### src/rtl/event_counter_pkg.sv
// rtl/event_counter_pkg.sv - shared types and parameter check for multi_event_counter
package event_counter_pkg;

  typedef enum logic {CNT_WRAP, CNT_SAT} cnt_mode_e;

  // Terminal count must be reachable in WIDTH bits so count+1 never overflows.
  function automatic bit max_count_ok(input int width, input int max_count);
    return (width >= 1) && (width <= 31) && (max_count >= 1) &&
           (max_count <= (1 << width) - 1);
  endfunction

endpackage

### src/rtl/pos_edge_det.sv
// rtl/pos_edge_det.sv - rising-edge detector, used when MULTI_EVENT_CNT_EDGE_DET_EN is defined
module pos_edge_det (
  input  logic clk,
  input  logic rst,
  input  logic sig,
  output logic edge_det
);

  logic r_sig_q;

  always_ff @(posedge clk) begin
    if (rst) r_sig_q <= 1'b0;
    else     r_sig_q <= sig;
  end

  assign edge_det = sig & ~r_sig_q;

endmodule

### src/rtl/multi_event_counter.sv
// rtl/multi_event_counter.sv - N-channel event counter with wrap/saturate terminal count
// MULTI_EVENT_CNT_EDGE_DET_EN: count only rising edges of sig instead of every high cycle.
module multi_event_counter
  import event_counter_pkg::*;
#(
  parameter int N_CH      = 4,
  parameter int WIDTH     = 5,
  parameter int MAX_COUNT = 10
) (
  input  logic                       clk,
  input  logic                       rst,
  input  logic                       en,
  input  logic                       sat_mode,
  input  logic [N_CH-1:0]            sig,
  input  logic [N_CH-1:0]            clr,
  output logic [N_CH-1:0][WIDTH-1:0] count,
  output logic [N_CH-1:0]            max_reached,
  output logic [N_CH-1:0]            at_max,
  output logic                       any_max
);

  localparam logic [WIDTH-1:0] C_MAX = WIDTH'(MAX_COUNT);
  localparam logic [WIDTH-1:0] C_ONE = WIDTH'(1);

  if (!max_count_ok(WIDTH, MAX_COUNT)) begin : g_param_err
    $error("multi_event_counter: MAX_COUNT must be in 1..2**WIDTH-1");
  end

  cnt_mode_e       w_mode;
  logic [N_CH-1:0] w_ev;
  logic [N_CH-1:0] w_inc;
  logic [N_CH-1:0] w_max_nxt_vec;
  logic            r_any_max;

  assign w_mode = sat_mode ? CNT_SAT : CNT_WRAP;

`ifdef MULTI_EVENT_CNT_EDGE_DET_EN
  for (genvar i = 0; i < N_CH; i++) begin : g_edge
    pos_edge_det u_edge (
      .clk      (clk),
      .rst      (rst),
      .sig      (sig[i]),
      .edge_det (w_ev[i])
    );
  end
`else
  assign w_ev = sig;
`endif

  assign w_inc = {N_CH{en}} & w_ev;

  for (genvar i = 0; i < N_CH; i++) begin : g_ch
    logic [WIDTH-1:0] r_count;
    logic [WIDTH-1:0] w_count_nxt;
    logic             r_max;
    logic             w_max_nxt;

    // Priority: clear, then event; a held channel never re-pulses.
    always_comb begin
      w_count_nxt = r_count;
      w_max_nxt   = 1'b0;
      if (clr[i]) begin
        w_count_nxt = '0;
      end else if (w_inc[i]) begin
        if (r_count == C_MAX) begin
          if (w_mode == CNT_WRAP) begin
            w_count_nxt = '0;
            w_max_nxt   = 1'b1;
          end
        end else begin
          w_count_nxt = r_count + C_ONE;
          w_max_nxt   = (w_mode == CNT_SAT) && (w_count_nxt == C_MAX);
        end
      end
    end

    always_ff @(posedge clk) begin
      if (rst) begin
        r_count <= '0;
        r_max   <= 1'b0;
      end else begin
        r_count <= w_count_nxt;
        r_max   <= w_max_nxt;
      end
    end

    assign count[i]         = r_count;
    assign max_reached[i]   = r_max;
    assign at_max[i]        = (r_count == C_MAX);
    assign w_max_nxt_vec[i] = w_max_nxt;
  end

  // Registered from the same next-state terms so it lines up with max_reached.
  always_ff @(posedge clk) begin
    if (rst) r_any_max <= 1'b0;
    else     r_any_max <= |w_max_nxt_vec;
  end

  assign any_max = r_any_max;

endmodule
### config.mk
export PLATFORM = asap7
export DESIGN_NAME = multi_event_counter
export DESIGN_NICKNAME = d
export VERILOG_FILES = /design/src/rtl/event_counter_pkg.sv /design/src/rtl/pos_edge_det.sv /design/src/rtl/multi_event_counter.sv
export SDC_FILE = /design/constraint.sdc
export NUM_CORES = 1
export LEC_CHECK = 0
export BUFFER_PORTS_ARGS = -buffer_cell BUFx2_ASAP7_75t_R
export CAP_MARGIN = 40
export CORE_MARGIN = 1
export CORE_UTILIZATION = 45
export CORNER = BC
export DETAILED_ROUTE_END_ITERATION = 16
export GPL_TIMING_DRIVEN = 0
export PLACE_DENSITY = 0.8
export SETUP_SLACK_MARGIN = 5.0
export SYNTH_ARGS = -nofsm -noshare
export SYNTH_HDL_FRONTEND = slang
export SYNTH_SLANG_ARGS = --single-unit
### constraint.sdc
# times in ps, capacitances in fF
create_clock -name clk -period 370 [get_ports clk]
set_input_delay 18.5 -clock clk [delete_from_list [all_inputs] [get_ports clk]]
set_output_delay 18.5 -clock clk [all_outputs]
set_load 5 [all_outputs]
==> flow_summary.json, run 1 <==
{
  "rsz0062_at_grt": "false",
  "pre_cts_ws_ps": 182.9,
  "max_clock_freq_mhz": 4776,
  "portBuffers": 38,
  "status": "complete, no violations",
  "post-route-period-util": 0.5659,
  "slew_headroom": 0.8602,
  "finish.utilization": 0.5713,
  "area_growth_pct": 23.07,
  "crit_buf_inv": 3,
  "dieArea_sq_um": 79.39,
  "clock_latency_ps": 38,
  "slowest_delay_ps": 58,
  "syn_inst": 180,
  "diodes": 0,
  "final_max_slew_viol_count": 0,
  "worst_pin_slew_ps": 44.73,
  "yosysTopAreaCellShare": 0.3392,
  "h-tree-depth": 1,
  "dp_hpwl_um": 316.1,
  "crit_chain": "INVx4 -> OR3x2 -> OR3x2 -> INVx4 -> BUFx2",
  "ctsLongestPathBuffers": 2,
  "drt_iter0_drc": 4,
  "yosysWarnings": 1,
  "drc": 0,
  "cts_setup_buffers": 0,
  "ant_nets": 0,
  "setup_viol": 0,
  "grt_util_m3": 0.1287,
  "use_m4": 0.03095,
  "min_delay_worst_endpoint": "g_ch[2].r_count[1]$_SDFFE_PP0P_",
  "fin_crit_ps": 209.4,
  "holdCritStartpoint": "clr[2]",
  "gp_congestion": 0.4883,
  "layout.nets": 241,
  "synth-seq-cells": 25,
  "cp.required_ps": 352,
  "grt_max_degree": 14,
  "r2r_end": "any_max$_SDFF_PP0_",
  "synth_nets": 192,
  "cp_slowest_cell": "DFFHQNx1",
  "min_path_cells": 3,
  "synth_cell_types": 32,
  "start_util": 0.4643,
  "chipHeight_um": 8.910,
  "crit_arrival_ps": 191,
  "yosys.area.top_type": "DFFHQNx1",
  "synth_area_leaders": "DFFHQNx1 (34%), AND3x1 (6.9%), NAND2x1 (6.5%), XNOR2x2 (4.5%), INVx1 (4.3%)",
  "ctsResizeCount": 0,
  "setup_slack_ps": 160.6,
  "ir_worst_vdd_mv": 2.080,
  "drtPass1Iterations": 2,
  "grt_usage": 0.06442,
  "syn_area_sq_um": 21.49,
  "clock-sinks": 25,
  "wl_per_cell_um": 1.450,
  "vias": 1675,
  "place_area_sq_um": 25.72,
  "cts_made_buffers": 3,
  "cts_tree": "done",
  "grt_pass1_vias": 1631,
  "skew_ps": 4.308,
  "hold_violations": 0,
  "r2r_slack_ps": 182,
  "grt_busiest_layer": "M2",
  "critPathLaunch": "g_ch[2].r_count[4]$_SDFFE_PP0P_",
  "yosysSeqAreaShare": 0.3392,
  "cp-start-kind": "flip-flop",
  "crit_family": "simple AND/OR/NAND/NOR gates",
  "core-area_sq_um": 46.29,
  "drive_gt1_frac": 0.4561,
  "cap_violations": 0,
  "std_cell_rows": 25,
  "cts.clk_slew.worst_paths_ps": 32,
  "finish.instance_area_sq_um": 26.45,
  "end_kind": "primary output",
  "grt_overflow": 0,
  "leakagePower_nw": 17.03,
  "crit_fanout": 4,
  "ios": 41,
  "cts_root_buf": "BUFx2",
  "grt_use_m2": 0.1355,
  "ff2ff_path_depth": 7,
  "path_class": "reg2out",
  "timing.rr.start": "g_ch[2].r_count[4]$_SDFFE_PP0P_",
  "drt_wl_total_um": 403,
  "p_per_area_nw_per_um2": 6523,
  "dieWidth_um": 8.910,
  "grt_pass1_wl_um": 660,
  "hp-class": "in2reg",
  "post_drt_via_cell_ratio": 6.025,
  "syn_area_per_cell_sq_um": 0.1194,
  "fin_setup_tns_ps": 0
}
-- worst reg2reg max path, delay by kind of cell (launching register included) --
kind / cells / stage delay [ps]
and+or+nand+nor: 2 / 61
DFF: 1 / 58
buffers and inverters: 2 / 16
AOI/OAI and AO/OA: 3 / 55
-- where the power goes --
part | internal (W) | leakage, nW | switching [W] | total (W)
logic | 0.0000104 | 12.7 | 0.0000129 | 0.0000233
registers | 0.000102 | 4.12 | 0.00000141 | 0.000104
clock network | 0.0000146 | 0.174 | 0.0000310 | 0.0000455
-- worst max-delay path by stage --
stage | endpoint | slack, ps | depth (start not counted)
4_1_cts | at_max[2] | 161 | 5
5_1_grt | at_max[2] | 156 | 5
3_5_place_dp | any_max$_SDFF_PP0_ | 183 | 7
6_report | at_max[2] | 161 | 5
2_1_floorplan | g_ch[3].r_count[1]$_SDFFE_PP0P_ | 176 | 7
3_3_place_gp | any_max$_SDFF_PP0_ | 183 | 7
-- logic make-up (layout without fill, tap and decap cells) --
family                    Yosys count  in the layout  synth area share
buffers and inverters              39             87            0.1099
xor gates and xnor gates            6              6           0.04478
and+or+nand+nor                    77             77            0.3311
AOI/OAI and AO/OA                  33             33            0.1750
DFF                                25             25            0.3392
-- timing repair --
item	CTS	global route
hold buffers	6	0
hold endpoints to repair	4	0
endpoints found under the setup margin	0	0
-- area by class of cell --
| cell class | instances | area (sq um) |
|---|---|---|
| well taps | 50 | 1.458 |
| inverters | 32 | 1.691 |
| fillers | 292 | 19.84 |
| plain buffers | 7 | 0.6707 |
| clock buffers | 4 | 0.2916 |
| repair buffers | 44 | 3.208 |
| flip-flops and latches | 25 | 7.290 |
| multi-input cells | 116 | 11.84 |
-- per-stage QoR --
step                      hold slack [ps]  power [W]  std cells
after CTS                           1.509  0.0001732        278
after detailed placement            28.65  0.0001298        268
final                               2.317  0.0001725        278
after global placement              28.56  0.0001297        268
after floorplan                     14.31  0.0001237        180
after global routing                2.866  0.0001769        278
-- Yosys cell counts, drive strengths merged --
| cell | number |
|---|---|
| AND2 | 5 |
| AND3 | 18 |
| AND4 | 4 |
| AO21 | 8 |
| AO211 | 1 |
| AO33 | 1 |
| AOI21 | 6 |
| AOI211 | 2 |
| BUF | 7 |
| DFFHQN | 25 |
| INV | 32 |
| NAND2 | 17 |
| NOR2 | 8 |
| OA21 | 8 |
| OA211 | 5 |
| OAI21 | 2 |
| OR2 | 4 |
| OR3 | 13 |
| OR4 | 5 |
| OR5 | 3 |
| XNOR2 | 6 |
-- layer usage --
layer / routed length [um] / vias to the layer above / part of all wire
M1: - / 698 / -
M2: 157 / 873 / 0.39
M3: 192 / 82 / 0.48
M4: 37 / 22 / 0.092
M5: 15 / 0 / 0.037
M6: 0 / 0 / 0
M7: 0 / - / 0
-- cell usage in the layout, fill, tap and decap left out, types with 3 or more instances in the layout --
cell type | netlist | final
OR5x1 | 3 | 3
OR3x2 | 4 | 4
AND2x2 | 5 | 5
AND3x1 | 17 | 17
OA21x2 | 8 | 8
AO21x1 | 8 | 8
NOR2x1 | 8 | 8
BUFx2 | 4 | 52
OR3x1 | 9 | 9
OR2x2 | 4 | 4
INVx3 | 3 | 3
AND4x1 | 3 | 3
XNOR2x2 | 6 | 6
AOI21x1 | 6 | 6
NAND2x1 | 16 | 16
INVx4 | 3 | 3
INVx1 | 21 | 21
OA211x2 | 5 | 5
DFFHQNx1 | 25 | 25
INVx2 | 5 | 5
OR4x1 | 4 | 4
-- state kept, by name (all words and copies together), names as in the netlist --
signal / flops
any_max: 1
g_ch.r_max: 4
g_ch.r_count: 20
(Power assumes the default switching activity.)
==> inputs of run 2 (changes only) <==
ABC_AREA = 1   (was default)
PLACE_DENSITY = 0.79   (was 0.8)
clock period = 217 ps   (was 370 ps; I/O delays follow)
==> run 2 against run 1 <==
Net effect:
- register-to-register slack got worse by 140 ps
- sequential power rose by 73%
- hold slack better by 3.4 ps
- flip-flop and latch count did not move
- critical path depth up 3
- clock-buffer cell count stayed put
- combinational power grew 110%
- die area grew 7.3%
- final cell count is 6.5% higher
- critical path type is now reg2reg
- largest cell class unchanged
- highest routed layer unchanged
==> flow_summary.json, run 2 <==
{
  "grt_max_degree": 14,
  "start_util": 0.4665,
  "h-tree-depth": 1,
  "yosys.area.top_type": "DFFHQNx1",
  "path_class": "reg2reg",
  "cts_tree": "done",
  "largest-register": "g_ch.r_count",
  "layout.nets": 257,
  "dieArea_sq_um": 85.17,
  "fin_crit_ps": 180.4,
  "mostFrequentLayoutCells": "BUFx2 (51), INVx1 (35), NOR2x1 (31)",
  "slew_headroom": 0.8296,
  "skew_ps": 2.954,
  "std_cell_rows": 26,
  "cap_violations": 0,
  "synth_area_leaders": "DFFHQNx1 (31%), NOR2x1 (12%), INVx1 (6.5%), AOI21x1 (6.4%), AO21x1 (6.0%)",
  "power.total_w": 0.0003076,
  "yosysSeqAreaShare": 0.3100,
  "grt_usage": 0.05599,
  "ant_nets": 0,
  "cp.required_ps": 245,
  "grt_overflow": 0,
  "synth-main-ff-cell": "DFFHQNx1",
  "yosysTopAreaCellShare": 0.3100,
  "wl_per_cell_um": 1.260,
  "min_path_cells": 3,
  "portBuffers": 38,
  "chipHeight_um": 9.229,
  "leakagePower_nw": 18.06,
  "crit_arrival_ps": 209,
  "ir_worst_vdd_mv": 2.566,
  "status": "complete, no violations",
  "yosysWarnings": 1,
  "whs_ps": 5.742,
  "ff2ff_path_depth": 8,
  "final_common_cell": "BUFx2",
  "setup_viol": 0,
  "drt_wl_total_um": 373,
  "cts_made_buffers": 3,
  "synth_nets": 211,
  "vias": 1644,
  "end_kind": "flip-flop",
  "clock-sinks": 25,
  "rsz0062_at_grt": "false",
  "core-area_sq_um": 50.42,
  "dieWidth_um": 9.229,
  "diodes": 0,
  "grt_pass1_vias": 1578,
  "drive_gt1_frac": 0.4016,
  "async_flop_share": 0,
  "ctsResizeCount": 0,
  "fin_setup_tns_ps": 0,
  "syn_area_per_cell_sq_um": 0.1182,
  "grt_pass1_wl_um": 630,
  "final_max_slew_viol_count": 0,
  "drtPass1Iterations": 3,
  "clock_latency_ps": 37,
  "cts_setup_buffers": 0,
  "synth.most_common_cell": "INVx1",
  "cp-start-kind": "flip-flop",
  "crit_fanout": 8,
  "ios": 41,
  "gp_congestion": 0.5020,
  "post-route-period-util": 0.8315,
  "syn_area_sq_um": 23.52,
  "drt_iter0_drc": 2,
  "cts.clk_slew.worst_paths_ps": 31,
  "instances_no_fill": 296,
  "synth_common_cells": "INVx1 (35), NOR2x1 (31), DFFHQNx1 (25)",
  "p_per_area_nw_per_um2": 10860,
  "drc": 0,
  "largest_register_ffs": 20,
  "hold_buffers": 3,
  "hold_violations": 0,
  "cts_root_buf": "BUFx2",
  "finish.utilization": 0.5616,
  "max_clock_freq_mhz": 5542,
  "worst_pin_slew_ps": 54.53,
  "dp_cells": 289,
  "synth-seq-cells": 25,
  "dp_hpwl_um": 312.7,
  "post_drt_via_cell_ratio": 5.554,
  "ctsLongestPathBuffers": 2,
  "synth_cell_types": 24,
  "hp-class": "in2reg",
  "syn_inst": 199,
  "area_growth_pct": 20.39
}
[run 2: critical path, cell delays in order, from the launching register on]
cell	delay (ps)
DFFHQNx1	56
INVx4	11
NAND3x2	12
NOR2x2	16
AOI21x1	30
NAND2x1	14
NOR2x1	13
NOR2x1	10
AOI21x1	9
[run 2: worst paths after layout]
path | from | endpoint | slack (ps)
worst max-delay path | g_ch[3].r_count[3]$_SDFFE_PP0P_ | any_max$_SDFF_PP0_ | 37
worst min-delay path | clr[1] | g_ch[1].r_count[4]$_SDFFE_PP0P_ | 6
worst max register to register | g_ch[3].r_count[3]$_SDFFE_PP0P_ | any_max$_SDFF_PP0_ | 37
worst min register to register | g_ch[0].r_count[1]$_SDFFE_PP0P_ | g_ch[0].r_count[1]$_SDFFE_PP0P_ | 53
[run 2: cell type report]
class                   count  area [sq um]
plain buffers               7        0.5832
well taps                  52         1.516
flip-flops and latches     25         7.290
fillers                   277         22.10
clock buffers               4        0.2916
repair buffers             41         2.989
inverters                  43         2.172
multi-input cells         124         13.47
[run 2: per-stage QoR]
step | setup WS [ps] | area (sq um)
6_report | 36.56 | 28.31
3_3_place_gp | 36.80 | 27.80
3_5_place_dp | 36.45 | 27.80
4_1_cts | 35.83 | 28.31
2_1_floorplan | 31.75 | 23.52
5_1_grt | 28.38 | 28.31
[run 2: report_power, final]
group	total, W	switching, W	leakage, nW	internal [W]
combinational	0.0000491	0.0000301	13.8	0.0000190
sequential	0.000180	0.00000399	4.11	0.000176
clock	0.0000784	0.0000536	0.174	0.0000248
[run 2: cell families after synthesis]
| kind of cell | synth area share |
|---|---|
| buf+inv | 0.1172 |
| flops | 0.3100 |
| xor+xnor | 0.02728 |
| simple gates | 0.3242 |
| compound gates | 0.2213 |
[run 2: per-layer routing]
layer,vias up,wire length [um],global-route usage
M7,-,0,0
M3,74,168,0.1028
M4,21,36,0.02235
M2,848,153,0.1289
M1,701,-,-
M6,0,0,0
M5,0,14,0.01987
==> inputs of run 3 (changes only) <==
ABC_AREA = 0   (was 1)
PLACE_DENSITY = 0.83   (was 0.79)
clock period = 150 ps   (was 217 ps; I/O delays follow)
==> run 3 against run 2 <==
Net effect:
- worst setup slack worse by 69 ps
- first-iteration DRC count grew to 5.5 times the previous value
- clock-buffer cell count stayed put
- the flow now finishes with violations (setup timing)
- utilization is 10 points higher
- critical path type is now reg2out
- design area is 8.2% higher
- hold slack worse by 5.2 ps
- via count grew 11%
- non-clock buffer count is 40 higher
- clock skew grew 1.1 ps
- combinational power is 36% higher
==> flow_summary.json, run 3 (synthesis gave the netlist of run 1 again) <==
{
  "drc": 0,
  "cts_tree": "done",
  "cts_root_buf": "BUFx2",
  "fin_crit_ps": 182.4,
  "violations": "setup timing",
  "ff2ff_path_depth": 7,
  "cp-start-kind": "flip-flop",
  "core-area_sq_um": 46.29,
  "largest_register_ffs": 20,
  "crit_arrival_ps": 175,
  "drtPass1Iterations": 4,
  "rsz0062_at_grt": "true",
  "max_clock_freq_mhz": 5482,
  "whs_ps": 0.5430,
  "clock_latency_ps": 38,
  "start_util": 0.4643,
  "grt_max_degree": 15,
  "post-route-period-util": 1.216,
  "wl_per_cell_um": 1.406,
  "crit_chain": "INVx4 -> OR3x2 -> OR3x2 -> INVx4 -> BUFx6f",
  "leakagePower_nw": 23.53,
  "area_growth_pct": 42.60,
  "cap_violations": 0,
  "dieWidth_um": 8.910,
  "largest-register": "g_ch.r_count",
  "hold_violations": 0,
  "ios": 41,
  "ctsLongestPathBuffers": 2,
  "cp.required_ps": 143,
  "worst_pin_slew_ps": 44.63,
  "slew_headroom": 0.8605,
  "drt_wl_total_um": 443,
  "end_kind": "primary output",
  "hp-class": "in2reg",
  "setup_viol": 15,
  "drive_gt1_frac": 0.5925,
  "layout.nets": 278,
  "vias": 1829,
  "drt_iter0_drc": 11,
  "std_cell_rows": 25,
  "dp_cells": 268,
  "dp_hpwl_um": 307.7,
  "cp_slowest_cell": "DFFHQNx2",
  "min_path_cells": 4,
  "grt_pass1_vias": 1736,
  "dieArea_sq_um": 79.39,
  "ant_nets": 0,
  "gp_congestion": 0.5016,
  "cts.clk_slew.worst_paths_ps": 34,
  "clock-sinks": 25,
  "power.total_w": 0.0004769,
  "crit_fanout": 4,
  "mostFrequentLayoutCells": "BUFx2 (54), BUFx3 (27), INVx1 (17), AND3x1 (17)",
  "post_drt_via_cell_ratio": 5.806,
  "grt_usage": 0.06894,
  "skew_ps": 4.088,
  "final_common_cell": "BUFx2",
  "cts_made_buffers": 3,
  "final_max_slew_viol_count": 0,
  "h-tree-depth": 1,
  "instances_no_fill": 315,
  "finish.utilization": 0.6620,
  "ir_worst_vdd_mv": 4.339,
  "grt_pass1_wl_um": 710,
  "status": "finished, violations left",
  "path_class": "reg2out",
  "slowest_delay_ps": 54,
  "setup_slack_ps": -32.43,
  "p_per_area_nw_per_um2": 15560,
  "grt_overflow": 0,
  "diodes": 0,
  "chipHeight_um": 8.910,
  "portBuffers": 38,
  "r2r_slack_ps": -28
}
## run 3: report_power, final
part | internal (W) | switching [W] | leakage, nW
clock network | 0.0000729 | 0.0000813 | 0.359
registers | 0.000253 | 0.00000301 | 4.57
logic | 0.0000322 | 0.0000346 | 18.6
## run 3: metrics by stage
stage | area, sq um | setup TNS (ps) | setup slack (ps)
floorplan | 21.83 | -335.7 | -38.93
global placement | 26.05 | -232.2 | -32.55
detailed placement | 26.05 | -236.3 | -32.52
CTS | 29.80 | -186.0 | -32.10
global route | 30.65 | -263.4 | -36.49
finish | 30.65 | -200.0 | -32.43
## run 3: what timing repair did
action	CTS	global route
pin swaps	10	4
hold buffers	14	0
setup endpoints to repair	18	19
hold endpoints to repair	20	0
setup buffers	21	9
resized for setup	22	4
## run 3: path summary, 6_finish.rpt
kind	to	startpoint
setup / recovery	at_max[2]	g_ch[2].r_count[2]$_SDFFE_PP0P_
hold / removal	g_ch[3].r_max$_SDFF_PP0_	clr[3]
setup reg to reg	any_max$_SDFF_PP0_	g_ch[2].r_count[2]$_SDFFE_PP0P_
hold reg to reg	g_ch[0].r_count[3]$_SDFFE_PP0P_	g_ch[0].r_count[3]$_SDFFE_PP0P_
## run 3: per-layer routing
layer  track usage  routed length, um  share of wire  vias to the layer above
M3          0.1457                223           0.50                       99
M1               -                  -              -                      772
M2          0.1443                169           0.38                      935
M4         0.02361                 37          0.084                       23
M6               0                  0              0                        0
M5         0.01868                 13          0.029                        0
M7               0                  0              0                        -
## run 3: critical path, delay by kind of cell (launching register included)
kind                   cells  cell delay, ps
AND/OR/NAND/NOR            2              53
buffers and inverters      3              29
flip-flops                 1              54
## run 3: layout make-up
cell class | instances | area [sq um]
buffer | 7 | 0.6707
clock buffer | 4 | 0.4520
fill | 275 | 15.64
inverter | 32 | 1.779
multi-input combinational | 116 | 12.07
sequential | 25 | 7.436
tap | 50 | 1.458
timing repair buffer | 81 | 6.780
